===== src/rtl/l1tlb_miss_port.sv =====
// l1tlb_miss_port: turns L1TLB misses into L2TLB requests, tracks them by rid, routes acks to fills and snoops to invalidates.
// Define L1TLB_MISS_MERGE_EN to merge misses that hit a pending, unpoisoned entry.
module l1tlb_miss_port #(
    parameter int NUM_RID  = 4,
    parameter int HPADDR_W = 11,
    parameter int PPADDR_W = 14,
    parameter int DCTLBE_W = 8,
    localparam int RID_W = NUM_RID > 1 ? $clog2(NUM_RID) : 1,
    localparam int TBL   = 1 << RID_W,
    localparam int REQ_W = RID_W + HPADDR_W,
    localparam int ACK_W = REQ_W + PPADDR_W + DCTLBE_W,
    localparam int CNT_W = $clog2(NUM_RID + 1)
) (
    input  logic                clk,
    input  logic                reset,
    input  logic                miss_valid,
    output logic                miss_retry,
    input  logic [HPADDR_W-1:0] miss_hpaddr,
    output logic                l1tlbtol2tlb_req_valid,
    input  logic                l1tlbtol2tlb_req_retry,
    output logic [REQ_W-1:0]    l1tlbtol2tlb_req,
    input  logic                l2tlbtol1tlb_ack_valid,
    output logic                l2tlbtol1tlb_ack_retry,
    input  logic [ACK_W-1:0]    l2tlbtol1tlb_ack,
    input  logic                l2tlbtol1tlb_snoop_valid,
    output logic                l2tlbtol1tlb_snoop_retry,
    input  logic [REQ_W-1:0]    l2tlbtol1tlb_snoop,
    output logic                l1tlbtol2tlb_sack_valid,
    input  logic                l1tlbtol2tlb_sack_retry,
    output logic [RID_W-1:0]    l1tlbtol2tlb_sack,
    output logic                fill_valid,
    input  logic                fill_retry,
    output logic [ACK_W-1:0]    fill,
    output logic                inv_valid,
    output logic [HPADDR_W-1:0] inv_hpaddr,
    output logic [CNT_W-1:0]    outstanding,
    output logic                err_bad_rid
);
    // Table is sized to a power of two so any rid on the wire indexes safely; entries >= NUM_RID never allocate.
    logic [TBL-1:0]      busy_q, busy_d, pois_q, pois_d;
    logic [HPADDR_W-1:0] hpa_q [TBL];
    logic [HPADDR_W-1:0] hpa_d [TBL];
    logic                req_valid_q, req_valid_d, fill_valid_q, fill_valid_d;
    logic                inv_valid_q, inv_valid_d, sack_valid_q, sack_valid_d, err_q, err_d;
    logic [REQ_W-1:0]    req_q, req_d;
    logic [ACK_W-1:0]    fill_q, fill_d;
    logic [HPADDR_W-1:0] inv_hpaddr_q, inv_hpaddr_d;
    logic [RID_W-1:0]    sack_q, sack_d, free_rid, ack_rid;
    logic [CNT_W-1:0]    out_q, out_d;
    logic [HPADDR_W-1:0] snp_hpa;
    logic                full, match, miss_fire, alloc, ack_fire, ack_ok, ack_pois, snp_fire, do_fill;

    assign ack_rid  = l2tlbtol1tlb_ack[ACK_W-1 -: RID_W];
    assign snp_hpa  = l2tlbtol1tlb_snoop[HPADDR_W-1:0];
    assign full     = &busy_q[NUM_RID-1:0];

    always_comb begin
        free_rid = '0;
        for (int i = NUM_RID - 1; i >= 0; i--)
            free_rid = busy_q[i] ? free_rid : RID_W'(i);
    end

`ifdef L1TLB_MISS_MERGE_EN
    // A snoop on the same address this cycle kills the match, so the miss gets a fresh, clean entry.
    always_comb begin
        match = 1'b0;
        for (int i = 0; i < NUM_RID; i++)
            match = match || (busy_q[i] && !pois_q[i] && hpa_q[i] == miss_hpaddr);
        match = match && !(snp_fire && snp_hpa == miss_hpaddr);
    end
`else
    assign match = 1'b0;
`endif

    assign miss_retry               = !match && (full || (req_valid_q && l1tlbtol2tlb_req_retry));
    assign miss_fire                = miss_valid && !miss_retry;
    assign alloc                    = miss_fire && !match;
    assign l2tlbtol1tlb_ack_retry   = fill_valid_q && fill_retry;
    assign ack_fire                 = l2tlbtol1tlb_ack_valid && !l2tlbtol1tlb_ack_retry;
    assign ack_ok                   = busy_q[ack_rid];
    assign ack_pois                 = pois_q[ack_rid] || (snp_fire && snp_hpa == hpa_q[ack_rid]);
    assign do_fill                  = ack_fire && ack_ok && !ack_pois;
    assign l2tlbtol1tlb_snoop_retry = sack_valid_q && l1tlbtol2tlb_sack_retry;
    assign snp_fire                 = l2tlbtol1tlb_snoop_valid && !l2tlbtol1tlb_snoop_retry;

    always_comb begin
        busy_d = busy_q;
        pois_d = pois_q;
        hpa_d  = hpa_q;
        out_d  = '0;
        for (int i = 0; i < TBL; i++) begin
            if (snp_fire && busy_q[i] && hpa_q[i] == snp_hpa) pois_d[i] = 1'b1;
            if (ack_fire && ack_ok && ack_rid == RID_W'(i)) begin
                busy_d[i] = 1'b0;
                pois_d[i] = 1'b0;
            end
            if (alloc && free_rid == RID_W'(i)) begin
                busy_d[i] = 1'b1;
                pois_d[i] = 1'b0;
                hpa_d[i]  = miss_hpaddr;
            end
        end
        for (int i = 0; i < NUM_RID; i++)
            out_d = out_d + CNT_W'(busy_d[i]);
    end

    assign req_valid_d  = alloc || (req_valid_q && l1tlbtol2tlb_req_retry);
    assign req_d        = alloc ? {free_rid, miss_hpaddr} : req_q;
    assign fill_valid_d = do_fill || (fill_valid_q && fill_retry);
    assign fill_d       = do_fill ? l2tlbtol1tlb_ack : fill_q;
    assign inv_valid_d  = snp_fire;
    assign inv_hpaddr_d = snp_fire ? snp_hpa : inv_hpaddr_q;
    assign sack_valid_d = snp_fire || (sack_valid_q && l1tlbtol2tlb_sack_retry);
    assign sack_d       = snp_fire ? l2tlbtol1tlb_snoop[REQ_W-1 -: RID_W] : sack_q;
    assign err_d        = err_q || (ack_fire && !ack_ok);

    always_ff @(posedge clk) begin
        if (reset) begin
            busy_q       <= '0;
            pois_q       <= '0;
            for (int i = 0; i < TBL; i++) hpa_q[i] <= '0;
            req_valid_q  <= 1'b0;
            req_q        <= '0;
            fill_valid_q <= 1'b0;
            fill_q       <= '0;
            inv_valid_q  <= 1'b0;
            inv_hpaddr_q <= '0;
            sack_valid_q <= 1'b0;
            sack_q       <= '0;
            err_q        <= 1'b0;
            out_q        <= '0;
        end else begin
            busy_q       <= busy_d;
            pois_q       <= pois_d;
            hpa_q        <= hpa_d;
            req_valid_q  <= req_valid_d;
            req_q        <= req_d;
            fill_valid_q <= fill_valid_d;
            fill_q       <= fill_d;
            inv_valid_q  <= inv_valid_d;
            inv_hpaddr_q <= inv_hpaddr_d;
            sack_valid_q <= sack_valid_d;
            sack_q       <= sack_d;
            err_q        <= err_d;
            out_q        <= out_d;
        end
    end

    assign l1tlbtol2tlb_req_valid  = req_valid_q;
    assign l1tlbtol2tlb_req        = req_q;
    assign fill_valid              = fill_valid_q;
    assign fill                    = fill_q;
    assign inv_valid               = inv_valid_q;
    assign inv_hpaddr              = inv_hpaddr_q;
    assign l1tlbtol2tlb_sack_valid = sack_valid_q;
    assign l1tlbtol2tlb_sack       = sack_q;
    assign outstanding             = out_q;
    assign err_bad_rid             = err_q;
endmodule


===== config.mk =====
export PLATFORM = asap7
export DESIGN_NAME = l1tlb_miss_port
export DESIGN_NICKNAME = d
export VERILOG_FILES = /design/src/rtl/l1tlb_miss_port.sv
export SDC_FILE = /design/constraint.sdc
export NUM_CORES = 1
export LEC_CHECK = 0
export CORE_UTILIZATION = 45
export CORNER = TC
export CTS_CLUSTER_DIAMETER = 8
export DETAILED_ROUTE_END_ITERATION = 8
export DONT_BUFFER_PORTS = 1
export HOLD_SLACK_MARGIN = 8.0
export PLACE_DENSITY = 0.68
export SLEW_MARGIN = 20
export SYNTH_ARGS = -nofsm -noshare
export SYNTH_HDL_FRONTEND = slang
export SYNTH_SLANG_ARGS = --single-unit

===== constraint.sdc =====
# times in ps, capacitances in fF
create_clock -name clk -period 610 [get_ports clk]
set_input_delay 61 -clock clk [delete_from_list [all_inputs] [get_ports clk]]
set_output_delay 61 -clock clk [all_outputs]
set_load 2 [all_outputs]

==> impl_metrics.json, run 1 <==
{
  "hold_depth": 3,
  "reg2reg_depth": 9,
  "synth-simple-area-share_pct": 19.8,
  "dieArea_um2": 268,
  "syn_area_um2": 93.0,
  "status": "finished, final reports clean",
  "final_area_um2": 106,
  "r2r_setup_slack_ps": 131,
  "worstPathRequired_ps": 680,
  "hold_violations": 0,
  "vias": 6681,
  "yosysWarnings": 1,
  "pwr-share-seq_pct": 40.5,
  "fillCellCount": 903,
  "worst_hold_slack_ps": 12.3,
  "io_buffer_count": 0,
  "fin_cells": 892,
  "synth_compound_area_share_pct": 25.4,
  "ys_seq_area_share_pct": 37.9,
  "setup_viol": 0,
  "hp-start": "l2tlbtol1tlb_ack[14]",
  "grt-ovfl-total": 0,
  "grt_usage_pct": 9.68,
  "vias_per_cell": 7.49,
  "finalPower_uw": 657,
  "fmax_ghz": 2.09,
  "clk_pin_slew_worst_paths_ps": 16,
  "syn_nets": 765,
  "clkSinkCount": 121,
  "synth_flop_cell": "DFFHQNx1",
  "ctsResizeCount": 0,
  "first_iter_violations": 125,
  "crit_type": "reg -> reg",
  "cts_tree": "done",
  "wl_m3_mm": 1.05,
  "finalCritPeriodShare_pct": 78.6,
  "root_buffer": "BUFx4",
  "synthArstFlopShare_pct": 0,
  "rsz0062_at_grt": "no",
  "cts_hold_buf": 99,
  "start_kind": "register",
  "cts_setup_buffers": 0,
  "p_clk_share_pct": 45.7,
  "drtPass1Iterations": 4,
  "min_path_type": "in -> reg",
  "cp_slowest_cell": "FAx1",
  "htreeDepth": 4,
  "ios": 139,
  "cp-end-kind": "register",
  "diodes": 0,
  "drc_errors": 0,
  "fin_crit_ps": 479,
  "ys_types": 37,
  "grt_pass1_wl_mm": 3.26,
  "dp.cells": 747,
  "drtAntennaViolNets": 0,
  "cp_top_family": "simple AND/OR/NAND/NOR gates",
  "fin_nets": 843,
  "synthXorXnorAreaFrac_pct": 6.04,
  "regArea_um2": 35.3,
  "clock_path_buffers": 2,
  "route.m4.wl_um": 241,
  "ys_ff_latch": 121,
  "synth_comb_area_leader": "compound AO/OA/AOI/OAI gates",
  "core_area_um2": 201,
  "reg2reg_from": "busy_q[0]",
  "crit_arrival_ps": 549,
  "power.leakage_nw": 87.6,
  "fin_skew_ps": 5.55,
  "clock_latency_ps": 84,
  "slowest_delay_ps": 99,
  "combPwrFrac_pct": 13.8,
  "grt_pass1_vias": 6157,
  "maxSlewHeadroom_pct": 23.2,
  "syn2layout_area_growth_pct": 14.1,
  "die_x_um": 16.4,
  "intPower_uw": 483,
  "maxSlewViolCount": 0,
  "cp_max_fo": 24,
  "p_switching_uw": 174,
  "synth_cells": 697,
  "setup_tns_ps": 0,
  "tightest_slew_ps": 246,
  "vdd_drop_max_mv": 2.20,
  "syn_area_per_cell_um2": 0.133,
  "r2r_end": "outstanding[0]",
  "synthAdderAreaFrac_pct": 0.220,
  "grt_max_degree": 79,
  "crit_chain": "NOR2x1, AO32x1, OR2x2, OR5x1, BUFx3, OAI21x1, FAx1, XOR2x2, AND2x2",
  "drt_wl_total_mm": 2.19,
  "place_congestion": 0.581,
  "wire_per_inst_um": 2.45,
  "start_util_pct": 46.3,
  "min_to": "fill[14]",
  "power_density_nw_per_um2": 6190,
  "drive_gt1_share_pct": 37.7,
  "fp-row-count": 52,
  "swShare_pct": 26.5,
  "wl_m2_um": 801,
  "die_y_um": 16.4,
  "cts_buffers": 17,
  "cp_num_buf_inv": 1,
  "multi_input_area_um2": 47.8,
  "dpl.hpwl_mm": 1.44,
  "placedInstanceArea_um2": 91.3,
  "maxCapViolCount": 0
}
-- registers in the layout (all words and copies together) (netlist names) --
| signal | flops |
|---|---|
| fill_valid | 1 |
| pois_q | 4 |
| fill | 35 |
| err_bad_rid | 1 |
| busy_q | 4 |
| l1tlbtol2tlb_req_valid | 1 |
| hpa_q | 44 |
| inv_valid | 1 |
| outstanding | 3 |
| l1tlbtol2tlb_sack_valid | 1 |
| l1tlbtol2tlb_sack | 2 |
| inv_hpaddr | 11 |
| l1tlbtol2tlb_req | 13 |
-- cells by family (layout without fill, tap and decap cells) --
kind of cell    after synthesis  count (layout)
simple gates                202             202
compound gates              175             175
buf+inv                     163             254
flops                       121             121
xor+xnor                     35              35
fa+ha+maj                     1               1
-- cells in the mapped netlist (8+ instances only) --
cell type  number  area, um2
AND2x2         12       1.05
DFFHQNx1      121       35.3
OR4x1          15       1.53
NAND2x1        99       8.66
AO21x1         15       1.31
AOI221x1       36       7.35
NOR2x1         46       4.02
XNOR2x2        34       5.45
BUFx2          46       3.35
OAI21x1         9       1.05
BUFx6f          8       1.17
OA211x2        86       10.0
INVx1         100       4.37
-- worst register-to-register path: cells and delay by family (launching register included) --
kind / cells / stage delay (ps)
and+or+nand+nor: 4 / 116
adders and majority gates: 1 / 100
DFF: 1 / 87
xor gates and xnor gates: 1 / 51
AOI/OAI and AO/OA: 2 / 70
buffers and inverters: 1 / 41
-- power by group through the flow --
stage                     sequential [mW]  clock, mW  combinational [mW]
after floorplan                     0.271          0              0.0799
after global routing                0.267      0.309              0.0945
after global placement              0.273          0              0.0728
after CTS                           0.266      0.301              0.0886
after detailed placement            0.274          0              0.0736
final                               0.266      0.300              0.0904
-- routing by layer --
| layer | part of all wire, % | track usage [%] | vias to the layer above |
|---|---|---|---|
| M7 | 0 | 0 | - |
| M6 | 0 | 0 | 0 |
| M5 | 4.4 | 2.85 | 0 |
| M4 | 11 | 3.76 | 89 |
| M3 | 48 | 19.1 | 444 |
| M2 | 37 | 21.6 | 3622 |
| M1 | - | - | 2526 |
-- final cells by class --
class                      count  area share, %
sequential                   121           33.3
inverter                     101           4.21
clock inverter                10           1.43
tap                          104           2.86
multi-input combinational    413           45.1
timing repair buffer         121           8.43
clock buffer                  22           4.71
-- worst max-delay path by stage --
| stage | startpoint | end | slack [ps] | cells after the start |
|---|---|---|---|---|
| finish | busy_q[0] | outstanding[0] | 131 | 9 |
| global route | busy_q[0] | outstanding[0] | 116 | 9 |
| CTS | busy_q[0] | outstanding[0] | 129 | 9 |
| detailed placement | busy_q[0] | outstanding[0] | 131 | 9 |
| global placement | busy_q[0] | outstanding[0] | 139 | 9 |
| floorplan | busy_q[1] | outstanding[0] | 146 | 13 |
-- layout by cell type (no fill, tap or decap), drive strengths merged, types with 2 or more instances in the layout --
master	n
BUF	143
DFFHQN	121
INV	109
NAND2	99
OA211	86
NOR2	46
AOI221	36
XNOR2	34
OR4	15
AO21	15
AND2	13
OAI21	9
OR3	7
AOI21	7
OAI22	7
OR5	6
AND4	5
OA21	4
AND3	4
AO221	4
OR2	3
AO22	3
NOR3	2
CKINVDC	2
-- through the flow --
stage                     utilization (%)  setup slack, ps
after floorplan                         -              146
final                                52.8              131
after global placement               45.4              139
after CTS                            52.3              129
after detailed placement             45.4              131
after global routing                 52.8              116
No activity file was read; power rests on OpenSTA's default activity.
==> run 2, diff against run 1 <==
--- a/config.mk
+++ b/config.mk
@@ -11,7 +11,7 @@
 export DETAILED_ROUTE_END_ITERATION = 8
 export DONT_BUFFER_PORTS = 1
 export HOLD_SLACK_MARGIN = 8.0
-export PLACE_DENSITY = 0.68
+export PLACE_DENSITY = 0.7
 export SLEW_MARGIN = 20
 export SYNTH_ARGS = -nofsm -noshare
 export SYNTH_HDL_FRONTEND = slang
==> constraint.sdc (replaced) <==
# times in ps, capacitances in fF
create_clock -name clk -period 430 [get_ports clk]
set_input_delay 43 -clock clk [delete_from_list [all_inputs] [get_ports clk]]
set_output_delay 43 -clock clk [all_outputs]
set_load 2 [all_outputs]
==> run 2 against run 1 <==
  * Sequential share of layout area fell by 1.9 points
  * Combinational power rose by 63%
  * Global-route usage rose by 0.41 points
  * Critical endpoint unchanged
==> impl_metrics.json, run 2 (same netlist as run 1, synthesis figures left out) <==
{
  "status": "finished, final reports clean",
  "fin_crit_ps": 404,
  "placedInstanceArea_um2": 92.1,
  "grt_usage_pct": 10.1,
  "ctsResizeCount": 0,
  "die_y_um": 16.4,
  "grt-ovfl-total": 0,
  "power_density_nw_per_um2": 8140,
  "regArea_um2": 35.3,
  "final_common_cell": "BUFx2",
  "final_util_pct": 56.0,
  "multi_input_area_um2": 47.8,
  "swShare_pct": 27.1,
  "die_x_um": 16.4,
  "setup_viol": 0,
  "hold_violations": 0,
  "cts_hold_buf": 158,
  "worstPathRequired_ps": 499,
  "tightest_slew_ps": 236,
  "wire_per_inst_um": 2.32,
  "cts_buffers": 17,
  "clock_path_buffers": 2,
  "pwr-share-seq_pct": 41.2,
  "grt_pass1_vias": 6473,
  "dpl.hpwl_mm": 1.45,
  "drt_wl_total_mm": 2.27,
  "start_util_pct": 46.3,
  "htreeDepth": 4,
  "syn2layout_area_growth_pct": 21.1,
  "fp-row-count": 52,
  "final_area_um2": 113,
  "cp-end-kind": "register",
  "crit_type": "reg -> reg",
  "cp_top_family": "adder cells",
  "p_switching_uw": 248,
  "first_iter_violations": 183,
  "drc_errors": 0,
  "clk_pin_slew_worst_paths_ps": 15,
  "clkSinkCount": 121,
  "maxSlewViolCount": 0,
  "drive_gt1_share_pct": 43.8,
  "fin_skew_ps": 4.96,
  "mostFrequentLayoutCells": "BUFx2 (190), DFFHQNx1 (121), INVx1 (99), NAND2x1 (99), OA211x2 (86)",
  "cts_tree": "done",
  "intPower_uw": 668,
  "dieArea_um2": 268,
  "setup_ws_ps": 25.9,
  "largest_reg_flops": 44,
  "root_buffer": "BUFx4",
  "fillCellCount": 922,
  "maxCapViolCount": 0,
  "place_congestion": 0.596,
  "ios": 139,
  "min_path_type": "in -> reg",
  "cp_slowest_cell": "FAx1",
  "cts_setup_buffers": 0,
  "core_area_um2": 201,
  "fmax_ghz": 2.47,
  "power.leakage_nw": 96.9,
  "place_ws_ps": 26.4,
  "crit_arrival_ps": 473,
  "io_buffer_count": 0,
  "vias_per_cell": 7.31,
  "largest-register": "hpa_q",
  "slowest_delay_ps": 96,
  "cp_max_fo": 5,
  "p_clk_share_pct": 42.8,
  "clock_latency_ps": 83,
  "drtPass1Iterations": 4,
  "diodes": 0,
  "drtAntennaViolNets": 0,
  "combPwrFrac_pct": 16.0,
  "cp_num_buf_inv": 1,
  "vdd_drop_max_mv": 2.50,
  "grt_max_degree": 79,
  "grt_pass1_wl_mm": 3.42,
  "rsz0062_at_grt": "no",
  "start_kind": "register",
  "vias": 7150,
  "finalCritPeriodShare_pct": 94.0,
  "maxSlewHeadroom_pct": 26.3,
  "crit_chain": "INVx1, AO32x1, OR2x2, OR5x1, OAI21x1, FAx1, XOR2x2, AND2x2",
  "fin_nets": 929
}
==> run 2: cell count changes in the layout (fill, tap and decap cells not counted), moves of 2 or more <==
cell	previous run	this run
BUFx10	17	19
BUFx2	113	190
BUFx24	3	1
BUFx3	8	12
BUFx6f	0	3
==> run 2: metrics by stage <==
stage	hold slack (ps)	TNS [ps]	cells	total power, mW
after CTS	-26.8	0	944	0.912
after global placement	41.9	0	754	0.493
after global routing	8.33	0	978	0.938
final	13.2	0	978	0.916
after floorplan	52.0	-60.1	697	0.498
after detailed placement	44.9	0	754	0.494
==> run 2: area by class of cell <==
type	instances	area share, %
Multi-Input combinational cell	413	42.5
Clock buffer	21	3.92
Inverter	101	3.96
Timing Repair Buffer	207	14.1
Tap cell	104	2.69
Sequential cell	121	31.3
Clock inverter	11	1.44
==> run 2: layer usage <==
layer  global-route usage (%)  vias to the layer above  wire [um]
M1                          -                     2698          -
M2                       22.6                     3878        853
M3                       20.2                      496       1100
M4                       3.22                       78        237
M5                       3.09                        0         81
M6                          0                        0          0
M7                          0                        -          0
==> run 2: final timing paths <==
| path | end | from | cells after the start | slack [ps] |
|---|---|---|---|---|
| worst max-delay path | outstanding[0] | busy_q[2] | 8 | 26 |
| worst min-delay path | pois_q[2] | l2tlbtol1tlb_ack_valid | 3 | 13 |
| worst min register to register | err_bad_rid | err_bad_rid | 1 | 54 |
| worst max register to register | outstanding[0] | busy_q[2] | 8 | 26 |
==> run 2: power groups by stage <==
| stage | combinational [mW] | clock (mW) | sequential, mW |
|---|---|---|---|
| final | 0.147 | 0.392 | 0.377 |
| after global placement | 0.106 | 0 | 0.387 |
| after CTS | 0.139 | 0.397 | 0.377 |
| after floorplan | 0.113 | 0 | 0.385 |
| after detailed placement | 0.107 | 0 | 0.387 |
| after global routing | 0.153 | 0.406 | 0.378 |
==> run 2: worst register-to-register path: cells and delay by family, from the launching register on <==
family,cells,stage delay (ps)
AND/OR/NAND/NOR,3,95
AO/OA/AOI/OAI,2,57
XOR/XNOR,1,53
adder cells (fa/ha/maj),1,96
buffers and inverters,1,23
flip-flops,1,66
==> run 3, diff against run 2 <==
--- a/config.mk
+++ b/config.mk
@@ -11,7 +11,7 @@
 export DETAILED_ROUTE_END_ITERATION = 8
 export DONT_BUFFER_PORTS = 1
 export HOLD_SLACK_MARGIN = 8.0
-export PLACE_DENSITY = 0.7
+export PLACE_DENSITY = 0.68
 export SLEW_MARGIN = 20
 export SYNTH_ARGS = -nofsm -noshare
 export SYNTH_HDL_FRONTEND = slang
==> constraint.sdc (replaced) <==
# times in ps, capacitances in fF
create_clock -name clk -period 510 [get_ports clk]
set_input_delay 51 -clock clk [delete_from_list [all_inputs] [get_ports clk]]
set_output_delay 51 -clock clk [all_outputs]
set_load 2 [all_outputs]
==> run 3 against run 2 <==
  * Core utilization fell by 0.41 points
  * Critical endpoint unchanged
  * Via count fell by 1.4%
  * Largest power group unchanged
  * Non-clock buffer count fell by 30
  * Critical path depth did not move
  * Register-to-register slack improved by 49 ps
==> impl_metrics.json, run 3 (same netlist as run 1, synthesis figures left out) <==
{
  "status": "finished, final reports clean",
  "p_clk_share_pct": 48.4,
  "fin_crit_ps": 435,
  "first_iter_violations": 160,
  "cts_buffers": 17,
  "setup_tns_ps": 0,
  "ios": 139,
  "final_util_pct": 55.6,
  "largest-register": "hpa_q",
  "swShare_pct": 24.8,
  "cp_slowest_cell": "FAx1",
  "final_common_cell": "BUFx2",
  "place_congestion": 0.568,
  "final_area_um2": 112,
  "power.leakage_nw": 95.7,
  "hold_violations": 0,
  "core_area_um2": 201,
  "route.m4.wl_um": 262,
  "drc_errors": 0,
  "finalCritPeriodShare_pct": 85.4,
  "tightest_slew_ps": 241,
  "dieArea_um2": 268,
  "drive_gt1_share_pct": 41.8,
  "grt_usage_pct": 10.2,
  "syn2layout_area_growth_pct": 20.2,
  "crit_type": "reg -> reg",
  "hold_depth": 4,
  "dp.cells": 747,
  "io_buffer_count": 0,
  "diodes": 0,
  "reg2reg_depth": 8,
  "placedInstanceArea_um2": 91.3,
  "start_util_pct": 46.3,
  "fin_skew_ps": 5.64,
  "grt_max_degree": 79,
  "cts_tree": "done",
  "min_path_type": "in -> reg",
  "htreeDepth": 4,
  "mostFrequentLayoutCells": "BUFx2 (167), DFFHQNx1 (121), INVx1 (99), NAND2x1 (99), OA211x2 (86)",
  "routed.top_layer": "M5",
  "start_kind": "register",
  "drtPass1Iterations": 4,
  "crit_arrival_ps": 507,
  "clk_pin_slew_worst_paths_ps": 15,
  "fp-row-count": 52,
  "die_y_um": 16.4,
  "intPower_uw": 637,
  "worstPathRequired_ps": 581,
  "grt_pass1_vias": 6586,
  "wl_m3_mm": 1.10,
  "pwr-share-seq_pct": 37.7,
  "fmax_ghz": 2.30,
  "fin_cells": 948,
  "maxSlewHeadroom_pct": 24.7,
  "fin_nets": 899,
  "grt-ovfl-total": 0,
  "finalPower_uw": 847,
  "clkSinkCount": 121,
  "root_buffer": "BUFx4",
  "vias_per_cell": 7.44,
  "cp_max_fo": 10,
  "setup_viol": 0,
  "slowest_delay_ps": 100,
  "power_density_nw_per_um2": 7580,
  "die_x_um": 16.4,
  "dpl.hpwl_mm": 1.45,
  "rsz0062_at_grt": "no",
  "p_switching_uw": 210,
  "drtAntennaViolNets": 0,
  "wl_m2_um": 821,
  "vias": 7051,
  "wire_per_inst_um": 2.40,
  "clock_latency_ps": 85,
  "maxCapViolCount": 0,
  "cp-end-kind": "register",
  "vdd_drop_max_mv": 3.08,
  "clock_path_buffers": 2,
  "drt_wl_total_mm": 2.28,
  "largest_reg_flops": 44,
  "combPwrFrac_pct": 13.9,
  "crit_chain": "NOR2x1, AO32x1, OR2x2, OR5x1, OAI21x1, FAx1, XOR2x2, AND2x2",
  "grt_pass1_wl_mm": 3.45,
  "maxSlewViolCount": 0
}
run 3: cell type report:
| cell class | instances | area, um2 |
|---|---|---|
| Clock buffer | 24 | 6.20 |
| Clock inverter | 8 | 1.47 |
| Fill cell | 894 | 89.2 |
| Inverter | 101 | 4.46 |
| Multi-Input combinational cell | 413 | 47.8 |
| Sequential cell | 121 | 35.3 |
| Tap cell | 104 | 3.03 |
| Timing Repair Buffer | 177 | 13.5 |
run 3: path summary, 6_finish.rpt:
path | start | end | slack, ps
max | busy_q[0] | outstanding[0] | 75
min | l2tlbtol1tlb_ack[10] | fill[10] | 11
max reg2reg | busy_q[0] | outstanding[0] | 75
min reg2reg | err_bad_rid | err_bad_rid | 55
run 3: what timing repair did:
item,CTS,global route
resized for setup,0,0
hold buffers,157,10
setup buffers,0,0
endpoints found under the hold margin,113,14
run 3: metal layers:
layer	track usage (%)	up-vias
M7	0	-
M6	0	0
M5	3.37	0
M4	3.37	94
M3	20.5	559
M2	22.6	3760
M1	-	2638
run 3: power by group through the flow:
stage          Clock [mW]  Combinational (mW)  Sequential, mW
6_report            0.410               0.118           0.319
3_3_place_gp            0              0.0874           0.327
2_1_floorplan           0              0.0955           0.325
3_5_place_dp            0              0.0882           0.327
5_1_grt             0.421               0.123           0.320
4_1_cts             0.412               0.114           0.319
run 3: per-stage QoR:
step / hold WS (ps) / worst slack, ps
3_5_place_dp: 50.9 / 72.4
3_3_place_gp: 52.6 / 80.3
4_1_cts: -19.6 / 75.6
2_1_floorplan: 52.0 / 45.9
5_1_grt: 8.11 / 63.5
6_report: 10.6 / 74.5
run 3: critical path, delay by kind of cell (launching register included):
family / cells / cell delay [ps]
simple gates: 4 / 123
fa+ha+maj: 1 / 100
flops: 1 / 86
compound gates: 2 / 62
xor+xnor: 1 / 51
